File: config.mk
export PLATFORM = asap7
export DESIGN_NAME = equation_sequencer
export DESIGN_NICKNAME = d
export VERILOG_FILES = /design/src/rtl/equation_sequencer.sv
export SDC_FILE = /design/constraint.sdc
export NUM_CORES = 1
export LEC_CHECK = 0
export ABC_AREA = 1
export BUFFER_PORTS_ARGS = -buffer_cell BUFx2_ASAP7_75t_R
export CORE_MARGIN = 1
export CORE_UTILIZATION = 41
export CORNER = WC
export CTS_CLUSTER_DIAMETER = 10
export CTS_CLUSTER_SIZE = 28
export DETAILED_ROUTE_END_ITERATION = 8
export HOLD_SLACK_MARGIN = 5.0
export SLEW_MARGIN = 10
export SYNTH_ARGS = -nofsm -noshare
export SYNTH_HDL_FRONTEND = slang
export SYNTH_SLANG_ARGS = --single-unit
File: constraint.sdc
# times in ps, capacitances in fF
create_clock -name clk -period 3240 [get_ports clk]
set_input_delay 486 -clock clk [delete_from_list [all_inputs] [get_ports clk]]
set_output_delay 486 -clock clk [all_outputs]
set_load 10 [all_outputs]
File: src/rtl/equation_sequencer.sv
// Arithmetic quiz sequencer: draws random equations from an LFSR, shows them on
// frame boundaries, times the player's answer and keeps score across a game.
`timescale 1ns/1ps
module equation_sequencer #(
  parameter logic [15:0] SEED        = 16'hACE1,
  parameter int          TIME_FRAMES = 600,
  parameter int          HOLD_FRAMES = 60,
  parameter int          NUM_ROUNDS  = 10,
  parameter int          MAX_TRIES   = 32
) (
  input  logic       clk,
  input  logic       rst_n,
  input  logic       start,
  input  logic       frame_tick,
  input  logic       ans_valid,
  input  logic [6:0] ans_value,
  output logic [6:0] num1,
  output logic [6:0] num2,
  output logic [2:0] operator,
  output logic       eq_visible,
  output logic       result_ok,
  output logic       result_bad,
  output logic [6:0] score,
  output logic       done
);

  typedef enum logic [2:0] {IDLE, GEN, SHOW, ASK, RESULT, DONE} state_t;

  localparam logic [15:0] TIME_LIM  = 16'(TIME_FRAMES - 1);
  localparam logic [15:0] HOLD_LIM  = 16'(HOLD_FRAMES - 1);
  localparam logic [7:0]  TRY_LIM   = 8'(MAX_TRIES - 1);
  localparam logic [7:0]  ROUND_LIM = 8'(NUM_ROUNDS - 1);

  state_t      state, state_next;
  logic [15:0] lfsr, lfsr_next;
  logic [15:0] frame_cnt;
  logic [7:0]  try_cnt;
  logic [7:0]  round_cnt;
  logic [6:0]  pend_n1, pend_n2, pend_exp, exp_cur;
  logic [1:0]  pend_op;

  logic gen_take, gen_fall, commit, ok_set, bad_set;
  logic frame_inc, frame_clr, try_inc, try_clr, round_inc, game_clr;

  function automatic logic [6:0] sat_inc(input logic [6:0] v);
    return (v >= 7'd99) ? 7'd99 : v + 7'd1;
  endfunction

  // Right-shifting Galois form of x^16+x^14+x^13+x^11+1
  assign lfsr_next = {1'b0, lfsr[15:1]} ^ (lfsr[0] ? 16'hB400 : 16'h0000);

  logic [1:0]  c_op;
  logic [6:0]  c_a, c_b;
  logic [3:0]  c_db;
  logic [4:0]  c_q;
  logic [7:0]  c_sum;
  logic [13:0] c_prod;
  logic [8:0]  c_dprod;
  logic        cand_ok;
  logic [6:0]  cand_n1, cand_n2, cand_exp;

  assign c_op    = lfsr[1:0];
  assign c_a     = lfsr[8:2];
  assign c_b     = lfsr[15:9];
  assign c_db    = lfsr[12:9];
  assign c_q     = lfsr[6:2];
  assign c_sum   = {1'b0, c_a} + {1'b0, c_b};
  assign c_prod  = {7'd0, c_a} * {7'd0, c_b};
  assign c_dprod = {5'd0, c_db} * {4'd0, c_q};

  always_comb begin
    cand_ok  = 1'b0;
    cand_n1  = c_a;
    cand_n2  = c_b;
    cand_exp = '0;
    case (c_op)
      2'd0: begin
        cand_ok  = (c_a <= 7'd99) && (c_b <= 7'd99) && (c_sum <= 8'd99);
        cand_exp = c_sum[6:0];
      end
      2'd1: begin
        cand_ok  = (c_a <= 7'd99) && (c_b <= 7'd99) && (c_a >= c_b);
        cand_exp = c_a - c_b;
      end
      2'd2: begin
        // Operands also bounded so a zero factor cannot expose a 100..127 operand
        cand_ok  = (c_a <= 7'd99) && (c_b <= 7'd99) && (c_prod <= 14'd99);
        cand_exp = c_prod[6:0];
      end
      default: begin
        cand_ok  = (c_db != 4'd0) && (c_db <= 4'd9) && (c_dprod <= 9'd99);
        cand_n1  = c_dprod[6:0];
        cand_n2  = {3'd0, c_db};
        cand_exp = {2'd0, c_q};
      end
    endcase
  end

  always_ff @(posedge clk or negedge rst_n) begin
    if (!rst_n) state <= IDLE;
    else        state <= state_next;
  end

  always_comb begin
    state_next = state;
    gen_take   = 1'b0;
    gen_fall   = 1'b0;
    commit     = 1'b0;
    ok_set     = 1'b0;
    bad_set    = 1'b0;
    frame_inc  = 1'b0;
    frame_clr  = 1'b0;
    try_inc    = 1'b0;
    try_clr    = 1'b0;
    round_inc  = 1'b0;
    game_clr   = 1'b0;
    case (state)
      IDLE, DONE: begin
        if (start) begin
          game_clr   = 1'b1;
          try_clr    = 1'b1;
          state_next = GEN;
        end
      end
      GEN: begin
        if (cand_ok) begin
          gen_take   = 1'b1;
          try_clr    = 1'b1;
          state_next = SHOW;
        end else if (try_cnt == TRY_LIM) begin
          gen_fall   = 1'b1;
          try_clr    = 1'b1;
          state_next = SHOW;
        end else begin
          try_inc = 1'b1;
        end
      end
      SHOW: begin
        if (frame_tick) begin
          commit     = 1'b1;
          frame_clr  = 1'b1;
          state_next = ASK;
        end
      end
      ASK: begin
        // An answer takes priority over a coincident timeout tick
        if (ans_valid) begin
          ok_set     = (ans_value == exp_cur);
          bad_set    = (ans_value != exp_cur);
          frame_clr  = 1'b1;
          state_next = RESULT;
        end else if (frame_tick) begin
          if (frame_cnt == TIME_LIM) begin
            bad_set    = 1'b1;
            frame_clr  = 1'b1;
            state_next = RESULT;
          end else begin
            frame_inc = 1'b1;
          end
        end
      end
      RESULT: begin
        if (frame_tick) begin
          if (frame_cnt == HOLD_LIM) begin
            frame_clr  = 1'b1;
            round_inc  = 1'b1;
            state_next = (round_cnt == ROUND_LIM) ? DONE : GEN;
          end else begin
            frame_inc = 1'b1;
          end
        end
      end
      default: state_next = IDLE;
    endcase
  end

  always_ff @(posedge clk or negedge rst_n) begin
    if (!rst_n) begin
      lfsr       <= SEED;
      frame_cnt  <= '0;
      try_cnt    <= '0;
      round_cnt  <= '0;
      pend_n1    <= '0;
      pend_n2    <= '0;
      pend_op    <= '0;
      pend_exp   <= '0;
      exp_cur    <= '0;
      num1       <= '0;
      num2       <= '0;
      operator   <= '0;
      score      <= '0;
      result_ok  <= 1'b0;
      result_bad <= 1'b0;
    end else begin
      lfsr       <= lfsr_next;
      result_ok  <= ok_set;
      result_bad <= bad_set;
      if (frame_clr)      frame_cnt <= '0;
      else if (frame_inc) frame_cnt <= frame_cnt + 16'd1;
      if (try_clr)        try_cnt <= '0;
      else if (try_inc)   try_cnt <= try_cnt + 8'd1;
      if (game_clr)       round_cnt <= '0;
      else if (round_inc) round_cnt <= round_cnt + 8'd1;
      if (game_clr)       score <= '0;
      else if (ok_set)    score <= sat_inc(score);
      if (gen_take) begin
        pend_n1  <= cand_n1;
        pend_n2  <= cand_n2;
        pend_op  <= c_op;
        pend_exp <= cand_exp;
      end else if (gen_fall) begin
        pend_n1  <= 7'd1;
        pend_n2  <= 7'd1;
        pend_op  <= 2'd0;
        pend_exp <= 7'd2;
      end
      // Display operands only move on a frame boundary
      if (commit) begin
        num1     <= pend_n1;
        num2     <= pend_n2;
        operator <= {1'b0, pend_op};
        exp_cur  <= pend_exp;
      end
    end
  end

  assign eq_visible = (state == ASK) || (state == RESULT);
  assign done       = (state == DONE);

endmodule

== Yosys cells after proc, flatten, opt, wreduce, memory -nomap -nowiden ==
Index checks and enable logic that the tools add are counted.
Storage, ports and cells
  flip-flop bits (word level): 106
  bits of input ports: 12
  output and inout bits: 28
  logic and storage cells: 134
Operators by class
  add/sub/neg operators: 6
  multipliers: 2
  magnitude comparators: 8
  equal/unequal tests: 20
  muxes and demuxes: 63
  bitwise operators: 1
  reductions and logical operators: 18
Operators by type and width (number)
  $mux 7: 10
  $mux 16: 3
  $mux 8: 4
  $mux 3: 10
  $mux 1: 28
  $pmux 7 s3: 1
  $add 16x1->16 const B: 1
  $add 8x1->8 const B: 2
  $eq 16x10->1 const B: 1
  $eq 16x6->1 const B: 1
  $xor 15x16->16: 1
  $pmux 3 s5: 1
  $le 14x7->1 const B: 1
  $le 7x7->1 const B: 2
  $mul 7x7->14: 1
  $reduce_bool 2->1: 5
  $le 9x7->1 const B: 1
  $mul 4x5->9: 1
  $ne 3x3->1 const B: 3
  $add 7x7->8: 1
  $eq 8x4->1 const B: 1
  $eq 8x5->1 const B: 1
  $le 8x7->1 const B: 1
  $ne 2x2->1 const B: 4
  23 further kinds: 33

== Longest topological paths before layout ==
Gate-level depths: netlist of the first run.
  depth in word-level cells: 8
  depth in mapped cells: 27
  gate-level depth less buffers: 25

== Worst setup path before layout of the first run ==
Ideal clock, no wire load.
  kind: reg2reg
  start: register lfsr[12]
  end: register pend_exp[0]
  setup time: 40.6 ps
  arrival time: 1121.8 ps
  required time: 3199.4 ps
  setup slack: 2077.6 ps
  stages on the path, launching flop included: 26
  buffers on the path: 2
  period minus slack after synthesis: 1162.4 ps
  cell sequence: DFFASRHQNx1 > BUFx2 > NOR2x1 > INVx1 > FAx1 > FAx1 > INVx1 > FAx1 > INVx1 > FAx1 > NOR2x1 > INVx1 > OAI21x1 > OAI21x1 > FAx1 > AOI21x1 > NAND3x1 > NOR2x1 > NAND2x1 > OAI21x1 > AOI21x1 > NAND2x2 > NAND2x2 > INVx3 > BUFx6f > OAI22x1
On the way
  cells in the longest elaborated chain, start to end: 7
  elaborated cells between the ends (all ways): 23
  classes of those cells: add/sub: 1; mul: 2; order compare: 6; mux: 6; reduce/logical: 8
RTL lines
  start, declared: line 35  | logic [15:0] lfsr, lfsr_next;
  start signal, assigned: line 195  | lfsr <= lfsr_next;
  $mul 7x7->14 (tied with other cells): line 68  | assign c_prod = {7'd0, c_a} * {7'd0, c_b};
  $le 14x7->1 (tied with other cells): line 87  | cand_ok = (c_a <= 7'd99) && (c_b <= 7'd99) && (c_prod <= 14'd99);
  $logic_and 1x1->1 (on tied branches)
  $pmux 1 s3 (*): line 76  | case (c_op)
  $mux 1: line 126  | if (cand_ok) begin
  $mux 1: line 117  | case (state)
  $mux 7 or $reduce_bool 2->1 (tied branches)
  end signal, assigned: line 210  | pend_exp <= cand_exp;
  end, declared: line 39  | logic [6:0] pend_n1, pend_n2, pend_exp, exp_cur;
Mark *: on every way between the ends. The rest lies on a longest branch, timed or not.
A chain may end at the register's enable or synchronous reset.

== Worst setup path in the final report of the first run ==
  start: register lfsr[11]
  end: register pend_n1[0]
On the way
  cells in the longest elaborated chain, start to end: 7
  elaborated cells between the ends (all ways): 23
  classes of those cells: add/sub: 1; mul: 2; order compare: 6; mux: 6; reduce/logical: 8
RTL lines
  $mul 7x7->14 (tied with other cells): line 68
  $le 14x7->1 (tied with other cells): line 87
  $logic_and 1x1->1 (on tied branches)
  $pmux 1 s3 (*): line 76
  $mux 1: line 126
  $mux 1: line 117
  $mux 7 or $reduce_bool 2->1 (tied branches)
  end signal, assigned: line 207  | pend_n1 <= cand_n1;
  end, declared: line 39
Marks and branches as above.

==> metrics.txt, run 1 <==
Min Hold Slack=between 80 and 90 ps; VDD IR max=0.000200 V; DR vias=between 7000 and 8000; largest net degree at the start of global routing=71; reg-to-reg endpoint=pend_n1[0]$_DFFE_PN0P_; Inserted Diodes=0; compound-cell area share of the yosys netlist=0.210; Port Buffers=38; worst r2r src=lfsr[11]$_DFF_PN1_; CP endpoint kind=flop; cell leakage power=1450 nW; first-pass GRT wire length=approximately 3500 µm; initial drt markers=193; clock sinks=about 110; Slew @ Worst Pin=240 ps; crit path time final=~1500 ps; worst hold start=frame_cnt[1]$_DFFE_PN0P_; Routed WL per cell=1.83 µm; max_cap viols=0; # nets final=1098; Worst slew margin=0.249; worst r2r path cells=19; cells after synthesis=just over 900; Non-Filler Instances=1182; Die Footprint=366 µm²; Netlist cell types=40; DP Wirelength=1720 µm; placed cell area=128 µm²; vias in the first global route=roughly 7100; XOR/XNOR Fraction of Synth Area=0.0629; worst min path class=flop to flop; Pwr Density=about 500 mW/mm²; critical path class=flop to flop; Final Wtd Congestion=0.560; P_sw=between 0.03 and 0.04 mW; Routed WL=2160 µm; Final setup viols=0; root buffer cell=BUFx4; CP arrival=1543 ps; Synth warnings=1; Critical Path RT=roughly 3300 ps; Fill cells=1549; status=completed; sequential power share=0.355; share of cells above drive strength 1=0.182; max-slew violations=0; combinational power share=0.391; unrepaired setup endpoints after global routing=false; Setup Skew=about 9.5 ps; post-synthesis async set-or-reset flop share=1.00; Adder-Cell Fraction of Synth Area=0.0648; power share of the clock group=0.254; grt ovf=0; Switching Fraction=0.468; io pins=40; Die Width=19.1 µm; Core Rows=between 60 and 70; area share of and/or/nand/nor cells after synthesis=0.234; final setup TNS=0 ps; Clk pin slew, worst setup/hold paths=51 ps; Via density=6.63; Detail Route Antenna Nets=0; worst-skew pair later-pin latency=a little over 100 ps; CTS tree=built; Post-Syn Area=between 100 and 150 µm²; internal power=0.0332 mW; TritonCTS Buffers=9; Hold Path Stages=1; sequential fraction of the synthesis area=0.334; Die Y=19.1 µm; period utilization=0.452; htree depth=3; area delta synth->final=8.00%; CTS Buffer Depth=2; Primary FF master, synth=DFFASRHQNx1; flop and latch count out of synthesis=106; placed instance count=1166; Hold Path End=frame_cnt[1]$_DFFE_PN0P_; syn avg cell area=0.129 µm²; # DRC=0; Core Footprint=290 µm²; Startpoint Class=flop; largest family of logic cells by synthesized area=simple AND/OR/NAND/NOR gates; drt first pass iters=4; Starting Density=0.414; worst reg-to-reg setup slack=1775 ps; post-cts resize count=0; Final Instance Area=~130 µm²; postcts setup bufs=0; final hold vios=0; critical path fanouts, max=23; f_max=0.683 GHz; hold_buf cts=0; Total Routing Usage GR=0.0727
## synth_stat cells (2+ instances only)
library cell,instances,area [µm²]
NAND2x1,68,5.95
MAJx2,5,0.656
AO21x1,62,5.42
OA21x2,21,2.14
AO22x1,2,0.262
OA211x2,10,1.17
BUFx2,29,2.11
NOR2x2,2,0.292
OR2x2,6,0.525
NAND3x1,8,1.28
AOI21x1,41,4.78
INVx1,161,7.04
INVx2,4,0.233
XOR2x2,35,5.61
AND5x1,5,0.583
BUFx3,4,0.350
AND4x1,4,0.408
AND3x1,49,4.29
OAI21x1,46,5.37
AO32x1,10,1.17
AOI211x1,3,0.525
OR3x1,18,1.57
AND2x2,32,2.80
FAx1,35,7.14
AOI221x1,3,0.612
DFFASRHQNx1,106,40.2
OAI22x1,24,3.50
XNOR2x2,10,1.60
NAND2x2,6,0.875
NOR2x1,110,9.62
BUFx6f,7,1.02
## how the worst max path moves through the flow
stage | from | endpoint | slack, ps | depth (start not counted)
2_1_floorplan | lfsr[12]$_DFF_PN0_ | pend_exp[0]$_DFFE_PN0P_ | 2078 | 25
3_3_place_gp | lfsr[11]$_DFF_PN1_ | pend_n2[0]$_DFFE_PN0P_ | 1793 | 19
3_5_place_dp | lfsr[11]$_DFF_PN1_ | pend_n1[0]$_DFFE_PN0P_ | 1771 | 19
4_1_cts | lfsr[11]$_DFF_PN1_ | pend_n1[0]$_DFFE_PN0P_ | 1768 | 19
5_1_grt | lfsr[11]$_DFF_PN1_ | pend_exp[1]$_DFFE_PN0P_ | 1703 | 19
6_report | lfsr[11]$_DFF_PN1_ | pend_n1[0]$_DFFE_PN0P_ | 1775 | 19
## state kept, by name (all words and copies together) (netlist names), 8 cells and up
| signal | count |
|---|---|
| round_cnt | 8 |
| frame_cnt | 16 |
| lfsr | 16 |
| try_cnt | 8 |
## per-layer routing
metal	global-route usage	up-vias	share of wire	routed length (µm)
M3	0.144	249	0.50	1080
M4	0.0103	39	0.055	119
M7	0	-	0	0
M1	-	3043	-	-
M6	0	0	0	0
M5	0.0145	0	0.015	33
M2	0.187	4501	0.43	931
## critical path, cell delays in order (launching register included)
cell	delay, ps
DFFASRHQNx1	195
INVx1	83
NAND2x1	51
FAx1	164
AND2x2	75
FAx1	64
INVx1	35
FAx1	195
INVx1	72
FAx1	113
NOR2x1	31
AOI21x1	23
NAND3x1	26
NOR2x1	23
NAND2x1	23
OAI21x1	19
AOI21x1	40
OR2x2	123
NOR2x1	52
AOI21x1	29
## cell families after synthesis
| kind of cell | Yosys count |
|---|---|
| simple gates | 308 |
| compound gates | 224 |
| buf+inv | 208 |
| flops | 106 |
| xor+xnor | 47 |
| fa+ha+maj | 40 |
| other cells | 2 |
## cell usage in the layout (no fill, tap or decap), types with 18 or more instances in the layout
cell type and count:
OA21x2 21, XOR2x2 35, INVx1 160, AND3x1 49, FAx1 35, AND2x2 32, OR3x1 18, OAI22x1 24
AOI21x1 41, OAI21x1 46, AO21x1 62, BUFx2 40, DFFASRHQNx1 106, NOR2x1 110, NAND2x1 68, TIEHIx1 106
## per-stage QoR
step                       util  setup slack [ps]  power, mW
after floorplan               -              2078     0.0479
after global placement    0.440              1793     0.0492
after detailed placement  0.440              1771     0.0494
after CTS                 0.448              1768     0.0655
after global routing      0.448              1703     0.0680
final                     0.448              1775     0.0651
## area by class of cell
cell class | count | area (µm²) | share of cell area
Clock buffer | 9 | 0.919 | 0.00707
Clock inverter | 7 | 1.17 | 0.00898
Inverter | 166 | 7.36 | 0.0567
Multi-Input combinational cell | 619 | 68.8 | 0.530
Sequential cell | 106 | 40.2 | 0.309
Tap cell | 126 | 3.67 | 0.0283
Tie cell | 107 | 4.68 | 0.0360
Timing Repair Buffer | 42 | 3.12 | 0.0240
## power by group through the flow
stage / Clock [mW] / Sequential, mW / Combinational [mW]
after floorplan: 0 / 0.0234 / 0.0245
after global placement: 0 / 0.0237 / 0.0254
after detailed placement: 0 / 0.0238 / 0.0256
after CTS: 0.0168 / 0.0231 / 0.0256
after global routing: 0.0177 / 0.0233 / 0.0269
final: 0.0165 / 0.0231 / 0.0254
Note: power is estimated with default switching activity, not from simulation.
==> run 2, diff against run 1 <==
clock period = 1453 ps   (was 3240 ps; I/O delays follow)
==> metrics.txt, run 2 (synthesis results as in run 1) <==
status=completed; Final setup viols=0; max-slew violations=0; power share of the clock group=0.266; combinational power share=0.382; Die Y=roughly 19 µm; sequential power share=0.352; TritonCTS Buffers=9; final hold vios=0; CTS Buffer Depth=2; Largest regs=frame_cnt: 16 flops, lfsr: 16 flops; Slew @ Worst Pin=247 ps; vias in the first global route=approximately 7500; P_sw=0.0678 mW; Switching Fraction=0.467; overall power=around 0.15 mW; worst min path class=flop to flop; post-cts resize count=0; critical path fanouts, max=16; # DRC=0; root buffer cell=BUFx4; first-pass GRT wire length=3630 µm; hold_buf cts=0; DP Wirelength=1700 µm; max_cap viols=0; Port Buffers=38; Final Wtd Congestion=0.572; grt ovf=0; cell leakage power=1460 nW; unrepaired setup endpoints after global routing=false; CP endpoint kind=flop; most common cell after layout, fill and taps aside=INVx1; internal power=0.0759 mW; share of cells above drive strength 1=0.187; Non-Filler Instances=~1200; clock sinks=106; drt first pass iters=4; Multi-input gate area=68.8 µm²; # nets final=1105; Setup Skew=8.02 ps; Routed WL=2160 µm; Starting Density=0.414; critical path class=flop to flop; Core Rows=63; Pwr Density=1110 mW/mm²; Inserted Diodes=0; CTS tree=built; most frequent cells in the layout=160 x INVx1, 110 x NOR2x1, 106 x DFFASRHQNx1, 106 x TIEHIx1, 68 x NAND2x1; worst-skew pair later-pin latency=~100 ps; FF+latch area=40.2 µm²; Routed WL per cell=1.82 µm; period utilization=0.895; largest net degree at the start of global routing=69; Fill cells=1549; io pins=40; initial drt markers=188; Clk pin slew, worst setup/hold paths=about 50 ps; VDD IR max=0.000446 V; f_max=0.769 GHz; Total Routing Usage GR=0.0749; DR vias=7934; area delta synth->final=8.52%; Place WS=158 ps; Die Width=19.1 µm; htree depth=3; fin util=0.450; Final WS setup=approximately 150 ps; final setup TNS=0 ps; placed instance count=1173; Critical Path RT=1521 ps; Worst slew margin=0.227; Via density=6.67; postcts setup bufs=0; CP arrival=1369 ps; crit path time final=1301 ps; Core Footprint=290 µm²; Startpoint Class=flop; Detail Route Antenna Nets=0; Die Footprint=366 µm²
run 2: worst paths after layout:
kind | endpoint | depth (start not counted) | slack (ps) | startpoint
min in group asynchronous | num1[1]$_DFFE_PN0P_ | 1 | 127 | rst_n
max | pend_n2[3]$_DFFE_PN0P_ | 22 | 152 | lfsr[7]$_DFF_PN1_
min reg2reg | frame_cnt[1]$_DFFE_PN0P_ | 1 | 85 | frame_cnt[1]$_DFFE_PN0P_
max in group asynchronous | frame_cnt[11]$_DFFE_PN0P_ | 2 | 1102 | rst_n
min | frame_cnt[1]$_DFFE_PN0P_ | 1 | 85 | frame_cnt[1]$_DFFE_PN0P_
max reg2reg | pend_n2[3]$_DFFE_PN0P_ | 22 | 152 | lfsr[7]$_DFF_PN1_
run 2: per-layer routing:
layer / vias up / track usage / routed length, µm / part of all wire
M1: 3059 / - / - / -
M2: 4552 / 0.188 / 924 / 0.43
M3: 289 / 0.150 / 1080 / 0.50
M4: 34 / 0.0121 / 120 / 0.056
M5: 0 / 0.0150 / 35 / 0.016
M6: 0 / 0 / 0 / 0
M7: - / 0 / 0 / 0
run 2: layout make-up:
cell class | count | area share
tap | 126 | 0.0281
timing repair buffer | 49 | 0.0278
clock inverter | 6 | 0.00849
multi-input combinational | 619 | 0.527
sequential | 106 | 0.308
clock buffer | 10 | 0.00838
tie | 107 | 0.0359
inverter | 166 | 0.0564
run 2: stage by stage:
| stage | area [µm²] | hold WS (ps) |
|---|---|---|
| 3_3_place_gp | 128 | 86.9 |
| 3_5_place_dp | 128 | 86.7 |
| 5_1_grt | 131 | 88.8 |
| 2_1_floorplan | 125 | 82.3 |
| 4_1_cts | 131 | 85.9 |
| 6_report | 131 | 84.7 |
run 2: power groups by stage:
stage / registers [mW] / logic (mW) / clock network [mW]
3_3_place_gp: 0.0526 / 0.0555 / 0
3_5_place_dp: 0.0526 / 0.0556 / 0
4_1_cts: 0.0512 / 0.0558 / 0.0391
5_1_grt: 0.0516 / 0.0587 / 0.0413
2_1_floorplan: 0.0519 / 0.0531 / 0
6_report: 0.0511 / 0.0554 / 0.0386
run 2: critical path: stages (launching register included):
cell	delay (ps)
DFFASRHQNx1	147
INVx2	69
NAND2x1	47
FAx1	97
FAx1	78
INVx1	33
FAx1	77
INVx1	30
FAx1	123
AND2x2	56
NOR2x1	22
AND3x1	50
INVx1	24
OR3x1	50
NAND2x1	19
XOR2x2	44
AOI21x1	22
NAND2x1	17
OAI21x1	22
AOI21x1	34
OR2x2	90
BUFx2	78
OAI22x1	28
==> run 3, diff against run 2 <==
ABC_CLOCK_PERIOD_IN_PS = 1453   (was not set)
CORE_UTILIZATION = 60   (was 41)
CTS_CLUSTER_DIAMETER = not set   (was 10)
PLACE_DENSITY = 0.8   (was not set)
==> metrics.txt, run 3 (synthesis results as in run 1) <==
CP arrival=1366 ps; Via density=6.91; most common cell after layout, fill and taps aside=INVx1; # nets final=1104; status=completed; M2 Use GR=0.238; io pins=40; worst-skew pair later-pin latency=102 ps; worst reg-to-reg setup slack=157 ps; GR Util M3=0.212; Total Routing Usage GR=0.100; postcts setup bufs=0; Final setup viols=0; htree depth=3; max_cap viols=0; DP Wirelength=1660 µm; Largest regs=frame_cnt: 16 flops, lfsr: 16 flops; grt ovf=0; drt first pass iters=4; share of cells above drive strength 1=0.186; Routed WL=approximately 2100 µm; worst min path class=flop to flop; initial drt markers=171; most frequent cells in the layout=160 x INVx1, 110 x NOR2x1, 106 x DFFASRHQNx1, 106 x TIEHIx1, 68 x NAND2x1; area delta synth->final=7.66%; critical path fanouts, max=23; # DRC=0; DR vias=8053; CTS tree=built; Critical Path RT=1524 ps; crit path time final=1296 ps; max-slew violations=0; grt peak-use layer=M2; Slew @ Worst Pin=around 230 ps; VDD IR max=0.000636 V; period utilization=0.892; Detail Route Antenna Nets=0; M4 usage=0.0164; CTS Buffer Depth=2; f_max=between 0.7 and 0.8 GHz; Core Rows=52; Starting Density=0.608; clock sinks=~110; Final Wtd Congestion=0.593; first-pass GRT wire length=3500 µm; Setup Skew=9.31 ps; Core Footprint=198 µm²; critical path class=flop to flop; post-cts resize count=0; CP endpoint kind=flop; Fill cells=approximately 1100; Startpoint Class=flop; Die Y=16.2 µm; TritonCTS Buffers=9; Worst slew margin=0.270; vias in the first global route=between 7000 and 8000; Inserted Diodes=0; final setup TNS=0 ps; Pwr Density=1100 mW/mm²; hold_buf cts=0; root buffer cell=BUFx4; overall power=0.143 mW; Die Width=16.2 µm; final hold vios=0; Die Footprint=261 µm²; cell leakage power=1460 nW; Routed WL per cell=1.80 µm; unrepaired setup endpoints after global routing=false; largest net degree at the start of global routing=63; Port Buffers=38; Clk pin slew, worst setup/hold paths=slightly above 50 ps
[run 3: layer usage]
metal,wire length [µm],part of all wire
M4,212,0.10
M7,0,0
M6,0,0
M2,742,0.35
M5,44,0.021
M3,1100,0.52
[run 3: power by group]
part / leakage, nW / internal, mW / total (mW) / switching (mW)
Combinational: 1230 / 0.0158 / 0.0549 / 0.0379
Clock: 28.2 / 0.0127 / 0.0366 / 0.0239
Sequential: 195 / 0.0466 / 0.0513 / 0.00448
Total: 1460 / 0.0751 / 0.143 / 0.0662
[run 3: path summary, 6_finish.rpt]
path / start / endpoint / depth (start not counted)
setup / recovery: lfsr[7]$_DFF_PN1_ / pend_n2[0]$_DFFE_PN0P_ / 22
hold / removal: pend_exp[2]$_DFFE_PN0P_ / exp_cur[2]$_DFFE_PN0P_ / 1
setup reg to reg: lfsr[7]$_DFF_PN1_ / pend_n2[0]$_DFFE_PN0P_ / 22
hold reg to reg: pend_exp[2]$_DFFE_PN0P_ / exp_cur[2]$_DFFE_PN0P_ / 1
max in group asynchronous: rst_n / frame_cnt[1]$_DFFE_PN0P_ / 2
min in group asynchronous: rst_n / operator[0]$_DFFE_PN0P_ / 1
[run 3: worst max-delay path, stage by stage (launching register included)]
cell and delay (ps):
DFFASRHQNx1 151, INVx2 72, NAND2x1 46, FAx1 91, FAx1 69, INVx1 32, FAx1 87, INVx1 29
FAx1 104, NOR2x1 47, INVx1 27, OAI21x1 24, OAI21x1 31, FAx1 86, AOI21x1 33, NAND3x1 26
NOR2x1 23, NAND2x1 23, OAI21x1 17, AOI21x1 40, OR2x2 122, NOR2x1 49, AOI21x1 25
[run 3: cell type report]
| class | count | area [µm²] | area share |
|---|---|---|---|
| Sequential cell | 106 | 40.2 | 0.310 |
| Clock buffer | 10 | 1.09 | 0.00844 |
| Tap cell | 104 | 3.03 | 0.0234 |
| Tie cell | 107 | 4.68 | 0.0361 |
| Timing Repair Buffer | 48 | 3.54 | 0.0274 |
| Inverter | 166 | 7.36 | 0.0569 |
| Clock inverter | 6 | 0.802 | 0.00619 |
| Multi-Input combinational cell | 619 | 68.8 | 0.531 |
[run 3: metrics by stage]
step	utilization	cells	instance area (µm²)	hold slack [ps]	setup slack, ps
final	0.654	1166	130	84.4	157
after CTS	0.654	1166	130	85.4	158
after global routing	0.654	1166	130	87.1	85.4
after global placement	0.645	1150	128	85.8	175
after detailed placement	0.645	1150	128	86.5	169
after floorplan	-	1040	125	82.3	291
